===== src/rtl/pwm_pkg.sv =====
// rtl/pwm_pkg.sv - shared state type, default width and duty stepping helper for the PWM ramp controller
//
// Contents:
//   ramp_state_t - controller state (IDLE, RAMP_UP, RAMP_DOWN), 2-bit encoding
//   DEFAULT_N    - default duty/period counter width
//   CLAMP_W      - working width of clamp_step (callers zero-extend into it)
//   clamp_step   - next duty one bounded step from cur toward tgt
package pwm_pkg;

    typedef enum logic [1:0] {
        IDLE      = 2'd0,
        RAMP_UP   = 2'd1,
        RAMP_DOWN = 2'd2
    } ramp_state_t;

    localparam int DEFAULT_N = 3;
    localparam int CLAMP_W   = 16;

    // The distance is taken one bit wider than the operands so it can never
    // wrap; when the remaining distance is not larger than the step, the
    // result lands exactly on the target instead of overshooting it.
    function automatic logic [CLAMP_W-1:0] clamp_step(
        input logic [CLAMP_W-1:0] cur,
        input logic [CLAMP_W-1:0] tgt,
        input logic [CLAMP_W-1:0] step
    );
        logic [CLAMP_W:0]   diff;
        logic [CLAMP_W-1:0] nxt;
        if (tgt >= cur) begin
            diff = {1'b0, tgt} - {1'b0, cur};
            nxt  = (diff > {1'b0, step}) ? cur + step : tgt;
        end else begin
            diff = {1'b0, cur} - {1'b0, tgt};
            nxt  = (diff > {1'b0, step}) ? cur - step : tgt;
        end
        return nxt;
    endfunction

endpackage


===== src/rtl/pwm_ramp_controller_period_counter.sv =====
// rtl/pwm_ramp_controller_period_counter.sv - free-running PWM period counter with boundary and period-start flags
//
// Module pwm_period_counter, reusable for aligning other PWM channels.
// Ports:
//   clk          in   system clock, rising edge
//   reset        in   asynchronous, active-high reset
//   enable       in   1 = count, 0 = hold
//   cnt          out  N-bit period position, wraps 2**N-1 -> 0
//   boundary     out  enable && cnt == 2**N-1 (last clock of a period)
//   period_start out  enable && cnt == 0 (first clock of a period)
module pwm_period_counter #(
    parameter int N = 3
) (
    input  logic         clk,
    input  logic         reset,
    input  logic         enable,
    output logic [N-1:0] cnt,
    output logic         boundary,
    output logic         period_start
);

    always_ff @(posedge clk or posedge reset) begin
        if (reset) begin
            cnt <= '0;
        end else if (enable) begin
            cnt <= cnt + N'(1);
        end
    end

    assign boundary     = enable && (cnt == {N{1'b1}});
    assign period_start = enable && (cnt == '0);

endmodule


===== src/rtl/pwm_ramp_controller.sv =====
// rtl/pwm_ramp_controller.sv - ramps the PWM duty toward an accepted target in bounded, period-aligned steps
//
// Ports:
//   clk          in   system clock, rising edge
//   reset        in   asynchronous, active-high reset
//   enable       in   1 = period counter runs and ramp may advance, 0 = freeze
//   target_duty  in   N-bit requested duty, sampled on handshake
//   target_valid in   target_duty is valid
//   target_ready out  controller can accept a target (IDLE only)
//   duty_cycle   out  registered duty for the PWM generator
//   period_start out  enable && period counter == 0
//   busy         out  ramp in progress
//   done         out  one-cycle pulse once duty_cycle equals the accepted target
module pwm_ramp_controller
    import pwm_pkg::*;
#(
    parameter int N            = DEFAULT_N,
    parameter int STEP         = 1,
    parameter int STEP_PERIODS = 2
) (
    input  logic         clk,
    input  logic         reset,
    input  logic         enable,
    input  logic [N-1:0] target_duty,
    input  logic         target_valid,
    output logic         target_ready,
    output logic [N-1:0] duty_cycle,
    output logic         period_start,
    output logic         busy,
    output logic         done
);

    localparam int              SC_W      = (STEP_PERIODS > 1) ? $clog2(STEP_PERIODS) : 1;
    localparam logic [SC_W-1:0] STEP_LAST = SC_W'(STEP_PERIODS - 1);

    ramp_state_t     state, state_n;
    logic [N-1:0]    target_q, target_n;
    logic [N-1:0]    duty_n;
    logic [N-1:0]    stepped;
    logic [SC_W-1:0] step_cnt, step_n;
    logic            done_n;
    logic            boundary;
    // Only boundary/period_start are needed here; the raw count is left for
    // other channels that share the same counter module.
    logic [N-1:0]    cnt_unused;

    pwm_period_counter #(
        .N(N)
    ) u_period (
        .clk          (clk),
        .reset        (reset),
        .enable       (enable),
        .cnt          (cnt_unused),
        .boundary     (boundary),
        .period_start (period_start)
    );

    assign stepped = N'(clamp_step(CLAMP_W'(duty_cycle), CLAMP_W'(target_q), CLAMP_W'(STEP)));

    always_comb begin
        state_n  = state;
        target_n = target_q;
        duty_n   = duty_cycle;
        step_n   = step_cnt;
        done_n   = 1'b0;
        case (state)
            IDLE: begin
                // Acceptance never touches duty_cycle, so a running period
                // keeps its duty; the ramp only moves on later boundaries.
                if (target_valid) begin
                    target_n = target_duty;
                    step_n   = '0;
                    if (target_duty == duty_cycle) begin
                        done_n = 1'b1;
                    end else if (target_duty > duty_cycle) begin
                        state_n = RAMP_UP;
                    end else begin
                        state_n = RAMP_DOWN;
                    end
                end
            end
            RAMP_UP, RAMP_DOWN: begin
                if (boundary) begin
                    if (step_cnt == STEP_LAST) begin
                        step_n = '0;
                        duty_n = stepped;
                        if (stepped == target_q) begin
                            state_n = IDLE;
                            done_n  = 1'b1;
                        end
                    end else begin
                        step_n = step_cnt + SC_W'(1);
                    end
                end
            end
            default: begin
                state_n = IDLE;
            end
        endcase
    end

    always_ff @(posedge clk or posedge reset) begin
        if (reset) begin
            state      <= IDLE;
            target_q   <= '0;
            duty_cycle <= '0;
            step_cnt   <= '0;
            done       <= 1'b0;
        end else begin
            state      <= state_n;
            target_q   <= target_n;
            duty_cycle <= duty_n;
            step_cnt   <= step_n;
            done       <= done_n;
        end
    end

    assign target_ready = (state == IDLE);
    assign busy         = (state == RAMP_UP) || (state == RAMP_DOWN);

endmodule


===== config.mk =====
export PLATFORM = asap7
export DESIGN_NAME = pwm_ramp_controller
export DESIGN_NICKNAME = d
export VERILOG_FILES = /design/src/rtl/pwm_pkg.sv /design/src/rtl/pwm_ramp_controller_period_counter.sv /design/src/rtl/pwm_ramp_controller.sv
export SDC_FILE = /design/constraint.sdc
export NUM_CORES = 1
export LEC_CHECK = 0
export ABC_CLOCK_PERIOD_IN_PS = 350
export BUFFER_PORTS_ARGS = -buffer_cell BUFx2_ASAP7_75t_R
export CAP_MARGIN = 40
export CORE_MARGIN = 1
export CORE_UTILIZATION = 60
export CORNER = BC
export CTS_BUF_LIST = BUFx8_ASAP7_75t_R
export CTS_CLUSTER_DIAMETER = 10
export DETAILED_ROUTE_END_ITERATION = 10
export HOLD_SLACK_MARGIN = 10.0
export PLACE_DENSITY = 0.9
export SLEW_MARGIN = 20
export SYNTH_ARGS = -nofsm -noshare
export SYNTH_HDL_FRONTEND = slang
export SYNTH_SLANG_ARGS = --single-unit

===== constraint.sdc =====
# times in ps, capacitances in fF
create_clock -name clk -period 350 [get_ports clk]
set_input_delay 70 -clock clk [delete_from_list [all_inputs] [get_ports clk]]
set_output_delay 70 -clock clk [all_outputs]
set_load 1 [all_outputs]

==> flow_metrics.env, run 1 <==
export IMPL_ant_nets=0
export IMPL_ys_ff_latch=13
export IMPL_die_w_um=7.41
export IMPL_min_path_type="primary input to flip-flop"
export IMPL_netlist_instances=131
export IMPL_r2r_start="target_q[0]"
export IMPL_hpwl_um=258
export IMPL_grt_pass1_wl_um=545
export IMPL_rsz0062_at_grt="no"
export IMPL_cts_resized=0
export IMPL_total_power_uw=627
export IMPL_drc=0
export IMPL_worstSetupPathType="flip-flop to flip-flop"
export IMPL_diodes=0
export IMPL_ir_drop_mv=12.5
export IMPL_routed_wl_um=327
export IMPL_hold_path_startpoint="target_duty[0]"
export IMPL_htreeDepth=1
export IMPL_syn_avg_cell_area_sq_um=0.134
export IMPL_finalHoldViolCount=0
export IMPL_ys_flop_type="DFFASRHQNx1"
export IMPL_tns_ps=0
export IMPL_drive_gt1_share_pct=38.2
export IMPL_cellPowerDensity_mw_per_mm2=31000
export IMPL_die_area_sq_um=55.0
export IMPL_numClockSinks=13
export IMPL_cts_tree="done"
export IMPL_numPortBuffers=13
export IMPL_power_leakage_nw=11.2
export IMPL_io_pins=14
export IMPL_async_reset_ff_share_pct=100
export IMPL_gr_total_overflow=0
export IMPL_num_rows=19
export IMPL_critPathCaptureType="flip-flop"
export IMPL_period_share_pct=90.7
export IMPL_cts_path_max_buffers=2
export IMPL_layout_common_cells="INVx1 (13), DFFASRHQNx1 (13), TIEHIx1 (13), BUFx2 (13), AO21x1 (10)"
export IMPL_place_congestion=0.507
export IMPL_synth_simple_gate_area_share_pct=24.3
export IMPL_fin_crit_ps=317
export IMPL_vias=1337
export IMPL_die_height_um=7.41
export IMPL_syn_area_sq_um=17.6
export IMPL_synth_distinct_cells=37
export IMPL_wire_per_inst_um=1.68
export IMPL_clk_pin_slew_ps=9
export IMPL_drtPass1Iterations=2
export IMPL_cp_start_kind="flip-flop"
export IMPL_synth_comb_area_leader="simple AND/OR/NAND/NOR gates"
export IMPL_worstHoldEndpoint="target_q[0]"
export IMPL_synth_fa_ha_area_share_pct=3.81
export IMPL_cp_required_ps=378
export IMPL_fmax_mhz=3150
export IMPL_rrSetupSlack_ps=33
export IMPL_outcome="finished clean"
export IMPL_dp_cells=191
export IMPL_core_sq_um=27.4
export IMPL_arrival_ps=346
export IMPL_yosysWarnings=1
export IMPL_drv_cap=0
export IMPL_grt_usage_pct=7.45
export IMPL_synth_compound_area_share_pct=22.6
export IMPL_finalNetCount=167
export IMPL_critical_path_startpoint="target_q[0]"
export IMPL_ctsHoldBuffers=0
export IMPL_cp_max_fo=9
export IMPL_grt_max_degree=14
export IMPL_seq_area_frac_synth_pct=28.0
export IMPL_start_util_pct=64.1
export IMPL_drt_iter0_markers=23
export IMPL_postCtsSetupRepairBufs=0
export IMPL_stdcell_count=195
export IMPL_final_setup_viol_count=0
export IMPL_hold_depth=2
export IMPL_area_growth_pct=14.8
export IMPL_slew_headroom_pct=65.9
export IMPL_finClkSkew_ps=1.05
export IMPL_slew_viol_final=0
export IMPL_fill_cells=142
export IMPL_grt_pass1_vias=1221
export IMPL_r2r_end="state[0]"
export IMPL_cts_root_buffer="BUFx8"
export IMPL_rr_worst_depth=9
export IMPL_synth_xor_area_share_pct=11.0
export IMPL_viasPerCell=6.86
export IMPL_tightest_slew_ps=109
export IMPL_clk_latency_ps=33
export IMPL_cts_made_buffers=3
==> critical path, cell delays in order (launching register included) <==
cell and delay, ps:
DFFASRHQNx1 50, NAND2x1 21, FAx1 22, FAx1 78, INVx1 16, NAND2x1 8
AO21x1 28, AO33x2 34, AO221x2 30, OA211x2 24
==> metal layers <==
metal	wire, um	vias up	track usage, %
M1	-	482	-
M2	110	759	15.3
M3	178	86	16.5
M4	32	10	2.70
M5	5	0	1.49
M6	0	0	0
M7	0	-	0
==> synth_stat cells, types with 4 or more instances <==
master,n,area [sq um]
DFFASRHQNx1,13,4.93
INVx1,12,0.525
AO21x1,10,0.875
NAND2x1,9,0.787
XNOR2x2,8,1.28
AND2x2,6,0.525
OAI21x1,6,0.700
OR3x1,6,0.525
OA21x2,5,0.510
OR4x1,5,0.510
AND3x1,4,0.350
BUFx6f,4,0.583
INVx2,4,0.233
NOR2x1,4,0.350
==> how the worst max path moves through the flow <==
stage / depth (start not counted) / slack, ps / to
3_3_place_gp: 9 / 53 / state[0]
3_5_place_dp: 9 / 41 / state[0]
5_1_grt: 9 / 27 / state[0]
2_1_floorplan: 11 / 68 / state[0]
6_report: 9 / 33 / state[0]
4_1_cts: 9 / 39 / state[0]
==> flip-flops by register name, indices dropped and copies added (netlist names) <==
| signal | cells |
|---|---|
| u_period.cnt | 3 |
| done | 1 |
| target_q | 3 |
| duty_cycle | 3 |
| step_cnt | 1 |
| state | 2 |
==> layout make-up <==
cell class / count / area, sq um / area share [%]
inverter: 17 / 0.860 / 4.26
clock inverter: 1 / 0.0437 / 0.217
clock buffer: 3 / 0.525 / 2.60
sequential: 13 / 4.93 / 24.4
tie: 13 / 0.569 / 2.82
multi-input combinational: 93 / 10.8 / 53.8
tap: 38 / 1.11 / 5.49
timing repair buffer: 17 / 1.30 / 6.43
==> power by group <==
part	internal, mW	switching [mW]
clock	0.0394	0.0206
combinational	0.219	0.228
sequential	0.0875	0.0318
total	0.346	0.280
==> stage by stage <==
step           worst slack (ps)  hold slack, ps  area, sq um  utilization (%)
2_1_floorplan              67.5            52.1         18.1                -
6_report                   32.7            54.3         20.2             73.6
3_3_place_gp               53.0            54.3         19.6             71.5
5_1_grt                    27.0            53.9         20.2             73.6
3_5_place_dp               41.0            54.3         19.6             71.5
4_1_cts                    39.2            54.7         20.2             73.6
==> logic make-up (layout without fill, tap and decap cells) <==
kind of cell / count (synthesis) / in the layout
xor gates and xnor gates: 12 / 12
and+or+nand+nor: 44 / 44
DFF: 13 / 13
AOI/OAI and AO/OA: 33 / 33
adders and majority gates: 4 / 4
buffers and inverters: 24 / 38
other: 1 / 13
(Power assumes the default switching activity.)
==> run 2: changes to the inputs <==
--- a/config.mk
+++ b/config.mk
@@ -5,6 +5,7 @@
 export SDC_FILE = /design/constraint.sdc
 export NUM_CORES = 1
 export LEC_CHECK = 0
+export ABC_AREA = 1
 export ABC_CLOCK_PERIOD_IN_PS = 350
 export BUFFER_PORTS_ARGS = -buffer_cell BUFx2_ASAP7_75t_R
 export CAP_MARGIN = 40
@@ -15,7 +16,7 @@
 export CTS_CLUSTER_DIAMETER = 10
 export DETAILED_ROUTE_END_ITERATION = 10
 export HOLD_SLACK_MARGIN = 10.0
-export PLACE_DENSITY = 0.9
+export PLACE_DENSITY = 0.89
 export SLEW_MARGIN = 20
 export SYNTH_ARGS = -nofsm -noshare
 export SYNTH_HDL_FRONTEND = slang
==> flow_metrics.env, run 2 <==
export IMPL_outcome="finished clean"
export IMPL_syn_area_sq_um=21.1
export IMPL_postCtsSetupRepairBufs=0
export IMPL_viasPerCell=6.32
export IMPL_finalNetCount=198
export IMPL_critical_path_startpoint="duty_cycle[0]"
export IMPL_arrival_ps=327
export IMPL_gr_total_overflow=0
export IMPL_place_congestion=0.493
export IMPL_fin_crit_ps=308
export IMPL_seq_area_frac_synth_pct=23.3
export IMPL_core_sq_um=33.4
export IMPL_final_common_cell="INVx1"
export IMPL_htreeDepth=1
export IMPL_cts_root_buffer="BUFx8"
export IMPL_cts_made_buffers=3
export IMPL_worst_path_max_delay_cell="DFFASRHQNx1"
export IMPL_dp_cells=226
export IMPL_wl_m3_um=219
export IMPL_finalHoldViolCount=0
export IMPL_num_rows=21
export IMPL_cp_required_ps=369
export IMPL_critPathCaptureType="flip-flop"
export IMPL_grt_max_degree=14
export IMPL_cts_path_max_buffers=2
export IMPL_drt_iter0_markers=22
export IMPL_clk_pin_slew_ps=9
export IMPL_cp_start_kind="flip-flop"
export IMPL_drv_cap=0
export IMPL_rrSetupSlack_ps=42
export IMPL_cts_resized=0
export IMPL_drtPass1Iterations=3
export IMPL_ant_nets=0
export IMPL_numClockSinks=13
export IMPL_ctsHoldBuffers=0
export IMPL_die_height_um=7.93
export IMPL_critPathTopFamily="simple AND/OR/NAND/NOR gates"
export IMPL_slew_viol_final=0
export IMPL_fill_cells=181
export IMPL_synth_area_leaders="DFFASRHQNx1 (23%), OAI21x1 (9.4%), AOI21x1 (6.6%)"
export IMPL_finClkSkew_ps=1.12
export IMPL_period_share_pct=88.0
export IMPL_grt_pass1_wl_um=645
export IMPL_die_area_sq_um=62.9
export IMPL_rsz0062_at_grt="no"
export IMPL_area_growth_pct=10.7
export IMPL_final_setup_viol_count=0
export IMPL_drive_gt1_share_pct=26.1
export IMPL_async_reset_ff_share_pct=100
export IMPL_tns_ps=0
export IMPL_syn_avg_cell_area_sq_um=0.131
export IMPL_routed_wl_um=388
export IMPL_slew_headroom_pct=72.9
export IMPL_path_cells="INVx6, NAND2x1, FAx1, FAx1, NOR2x1, AND2x2, NAND2x1, NOR2x1, OAI21x1, OAI21x1, XOR2x1, OAI21x1, NAND3x1, NAND2x1"
export IMPL_die_w_um=7.93
export IMPL_synth_distinct_cells=35
export IMPL_yosysWarnings=1
export IMPL_multi_input_area_sq_um=13.2
export IMPL_drc=0
export IMPL_regArea_sq_um=4.93
export IMPL_r2r_end="state[0]"
export IMPL_tightest_slew_ps=86.8
export IMPL_clk_latency_ps=33
export IMPL_cp_max_fo=5
export IMPL_rr_worst_depth=14
export IMPL_hpwl_um=302
export IMPL_slowest_delay_ps=54
export IMPL_start_util_pct=63.3
export IMPL_path_buf_inv=1
export IMPL_vias=1454
export IMPL_yosysTopAreaCell="DFFASRHQNx1"
export IMPL_crit_end="state[0]"
export IMPL_reg_largest_list="duty_cycle: 3 flops, target_q: 3 flops, u_period.cnt: 3 flops"
export IMPL_grt_usage_pct=8.31
export IMPL_synth_top_area_share_pct=23.3
export IMPL_wire_per_inst_um=1.69
export IMPL_fin_util_pct=70.1
export IMPL_netlist_top_cells_count="INVx1 (21), OAI21x1 (17), NOR2x1 (15)"
export IMPL_wl_m2_um=123
export IMPL_fmax_mhz=3250
export IMPL_yosysMostFrequentCell="INVx1"
export IMPL_path_depth=14
export IMPL_route_m4_wl_um=34
export IMPL_io_pins=14
export IMPL_r2r_start="duty_cycle[0]"
export IMPL_ys_ff_latch=13
export IMPL_hold_ws_ps=45.9
export IMPL_grt_pass1_vias=1446
export IMPL_stdcell_count=230
export IMPL_netlist_instances=161
export IMPL_min_path_type="flip-flop to flip-flop"
export IMPL_diodes=0
export IMPL_numPortBuffers=13
export IMPL_layout_common_cells="INVx1 (22), OAI21x1 (17), NOR2x1 (15)"
export IMPL_cts_tree="done"
export IMPL_worstSetupPathType="flip-flop to flip-flop"
export IMPL_ys_flop_type="DFFASRHQNx1"
run 2: cell count changes after synthesis, moves of 5 or more:
| cell | previous run | this run |
|---|---|---|
| XOR2x2 | 3 | 8 |
| OAI21x1 | 6 | 17 |
| XNOR2x2 | 8 | 1 |
| INVx1 | 12 | 21 |
| AOI21x1 | 1 | 12 |
| NOR2x1 | 4 | 15 |
| NAND2x1 | 9 | 14 |
| OR3x1 | 6 | 0 |
run 2: worst min-delay path by stage:
stage                     slack (ps)  startpoint  endpoint  cells past startpoint
after global placement            44    step_cnt  step_cnt                      1
after global routing              47    step_cnt  step_cnt                      1
after detailed placement          44    step_cnt  step_cnt                      1
after CTS                         46    step_cnt  step_cnt                      1
after floorplan                   42    step_cnt  step_cnt                      1
final                             46    step_cnt  step_cnt                      1
run 2: layer usage:
metal / track usage [%] / part of all wire [%] / vias up
M1: - / - / 547
M4: 2.27 / 8.8 / 12
M5: 0.857 / 2.6 / 0
M6: 0 / 0 / 0
M3: 19.4 / 56 / 92
M7: 0 / 0 / -
M2: 17.3 / 32 / 803
run 2: cell families (layout without fill, tap and decap cells):
kind of cell | after synthesis | after routing | synth area share (%)
XOR/XNOR | 12 | 12 | 9.32
other | 1 | 13 | 0.207
AND/OR/NAND/NOR | 55 | 55 | 27.7
flip-flops | 13 | 13 | 23.3
buffers and inverters | 34 | 49 | 14.1
AO/OA/AOI/OAI | 44 | 44 | 23.4
adder cells (fa/ha/maj) | 2 | 2 | 1.93
run 2: metrics by stage:
stage | instance area, sq um | worst slack (ps)
6_report | 23.4 | 41.9
5_1_grt | 23.4 | 27.9
4_1_cts | 23.4 | 44.5
2_1_floorplan | 21.7 | 56.1
3_5_place_dp | 22.8 | 47.9
3_3_place_gp | 22.8 | 54.4
run 2: worst register-to-register path, stage delays in order (launching register included):
cell and delay [ps]:
DFFASRHQNx1 54, INVx6 12, NAND2x1 12, FAx1 23, FAx1 40, NOR2x1 16
AND2x2 21, NAND2x1 17, NOR2x1 11, OAI21x1 12, OAI21x1 18, XOR2x1 23
OAI21x1 17, NAND3x1 10, NAND2x1 9
run 2: cell type report:
class / count / share of cell area (%)
Tap cell: 42 / 5.24
Inverter: 27 / 6.55
Sequential cell: 13 / 21.1
Timing Repair Buffer: 18 / 5.92
Clock inverter: 1 / 0.187
Clock buffer: 3 / 2.24
Tie cell: 13 / 2.43
Multi-Input combinational cell: 113 / 56.4
Power of run 2 is left out: the tool's default activity adds up to more than one toggle a clock period on the data nets, which glitch-free logic cannot reach.
==> run 3: changes to the inputs <==
--- a/config.mk
+++ b/config.mk
@@ -16,7 +16,7 @@
 export CTS_CLUSTER_DIAMETER = 10
 export DETAILED_ROUTE_END_ITERATION = 10
 export HOLD_SLACK_MARGIN = 10.0
-export PLACE_DENSITY = 0.89
+export PLACE_DENSITY = 0.82
 export SLEW_MARGIN = 20
 export SYNTH_ARGS = -nofsm -noshare
 export SYNTH_HDL_FRONTEND = slang
==> flow_metrics.env, run 3 (synthesis gave the netlist of run 2 again) <==
export IMPL_outcome="finished clean"
export IMPL_route_m4_wl_um=30
export IMPL_arrival_ps=322
export IMPL_path_buf_inv=1
export IMPL_period_share_pct=86.5
export IMPL_grt_max_degree=14
export IMPL_ctsHoldBuffers=0
export IMPL_clk_latency_ps=33
export IMPL_vias=1458
export IMPL_wl_m2_um=132
export IMPL_slew_headroom_pct=73.2
export IMPL_die_area_sq_um=62.9
export IMPL_finalHoldViolCount=0
export IMPL_die_w_um=7.93
export IMPL_cts_path_max_buffers=2
export IMPL_clk_pin_slew_ps=9
export IMPL_final_common_cell="INVx1"
export IMPL_layout_common_cells="INVx1 (22), OAI21x1 (17), NOR2x1 (15)"
export IMPL_finClkSkew_ps=0.994
export IMPL_tightest_slew_ps=85.8
export IMPL_cp_start_kind="flip-flop"
export IMPL_cts_resized=0
export IMPL_die_height_um=7.93
export IMPL_grt_pass1_wl_um=620
export IMPL_rsz0062_at_grt="no"
export IMPL_reg_largest_list="duty_cycle: 3 flops, target_q: 3 flops, u_period.cnt: 3 flops"
export IMPL_start_util_pct=63.3
export IMPL_drtPass1Iterations=2
export IMPL_critPathTopFamily="simple AND/OR/NAND/NOR gates"
export IMPL_final_setup_viol_count=0
export IMPL_use_m2_pct=17.1
export IMPL_slew_viol_final=0
export IMPL_path_cells="INVx6, NAND2x1, FAx1, FAx1, NOR2x1, AND2x2, NAND2x1, NOR2x1, OAI21x1, OAI21x1, XOR2x1, AOI21x1, OAI21x1, NAND2x1"
export IMPL_hpwl_um=293
export IMPL_gr_total_overflow=0
export IMPL_use_m3_pct=17.1
export IMPL_top_usage_layer="M3"
export IMPL_worst_path_max_delay_cell="DFFASRHQNx1"
export IMPL_finalNetCount=198
export IMPL_place_congestion=0.504
export IMPL_routed_wl_um=364
export IMPL_worstSetupPathType="flip-flop to flip-flop"
export IMPL_grt_pass1_vias=1420
export IMPL_postCtsSetupRepairBufs=0
export IMPL_drt_iter0_markers=9
export IMPL_fmax_mhz=3300
export IMPL_use_m4_pct=2.34
export IMPL_numClockSinks=13
export IMPL_wire_per_inst_um=1.58
export IMPL_ant_nets=0
export IMPL_numPortBuffers=13
export IMPL_wl_m3_um=194
export IMPL_min_path_type="flip-flop to flip-flop"
export IMPL_drive_gt1_share_pct=26.1
export IMPL_area_growth_pct=10.7
export IMPL_critPathCaptureType="flip-flop"
export IMPL_drv_cap=0
export IMPL_cts_tree="done"
export IMPL_io_pins=14
export IMPL_tns_ps=0
export IMPL_cts_made_buffers=3
export IMPL_diodes=0
export IMPL_num_rows=21
export IMPL_fin_crit_ps=303
export IMPL_cp_required_ps=369
export IMPL_core_sq_um=33.4
export IMPL_viasPerCell=6.34
export IMPL_drc=0
export IMPL_grt_usage_pct=7.75
export IMPL_slowest_delay_ps=54
export IMPL_cts_root_buffer="BUFx8"
export IMPL_cp_max_fo=5
export IMPL_htreeDepth=1
[run 3: cell counts in the layout (fill, tap and decap cells not counted)]
No cell type changed its count.
[run 3: worst register-to-register path: cells and delay by family (launching register included)]
family | cells | stage delay [ps]
AND/OR/NAND/NOR | 6 | 87
buffers and inverters | 1 | 12
AO/OA/AOI/OAI | 4 | 53
adder cells (fa/ha/maj) | 2 | 61
flip-flops | 1 | 54
XOR/XNOR | 1 | 23
[run 3: per-stage QoR]
stage | utilization, % | cell area, sq um | cells | hold slack (ps) | setup slack (ps)
after floorplan | - | 21.7 | 173 | 41.7 | 56.1
after global placement | 68.4 | 22.8 | 226 | 43.2 | 55.2
after detailed placement | 68.4 | 22.8 | 226 | 43.5 | 50.8
after CTS | 70.1 | 23.4 | 230 | 44.0 | 48.8
after global routing | 70.1 | 23.4 | 230 | 45.3 | 35.3
final | 70.1 | 23.4 | 230 | 43.5 | 47.4
[run 3: final cells by class]
type | count | area, sq um
Clock buffer | 3 | 0.525
Tie cell | 13 | 0.569
Multi-Input combinational cell | 113 | 13.2
Timing Repair Buffer | 18 | 1.39
Sequential cell | 13 | 4.93
Fill cell | 146 | 9.99
Tap cell | 42 | 1.22
Inverter | 27 | 1.53
Clock inverter | 1 | 0.0437
[run 3: path summary, 6_finish.rpt]
path,start,endpoint,slack [ps],depth (start not counted)
max reg2reg,duty_cycle[0],state[1],47,14
max in group asynchronous,reset,duty_cycle[1],282,2
min in group asynchronous,reset,duty_cycle[2],55,2
min,step_cnt,step_cnt,44,1
min reg2reg,step_cnt,step_cnt,44,1
max,duty_cycle[0],state[1],47,14
[run 3: layer usage]
metal,share of wire (%),vias to the layer above
M1,-,547
M2,36,819
M3,53,84
M4,8.2,8
M5,1.9,0
M6,0,0
M7,0,-
Power of run 3 is left out for the same reason.
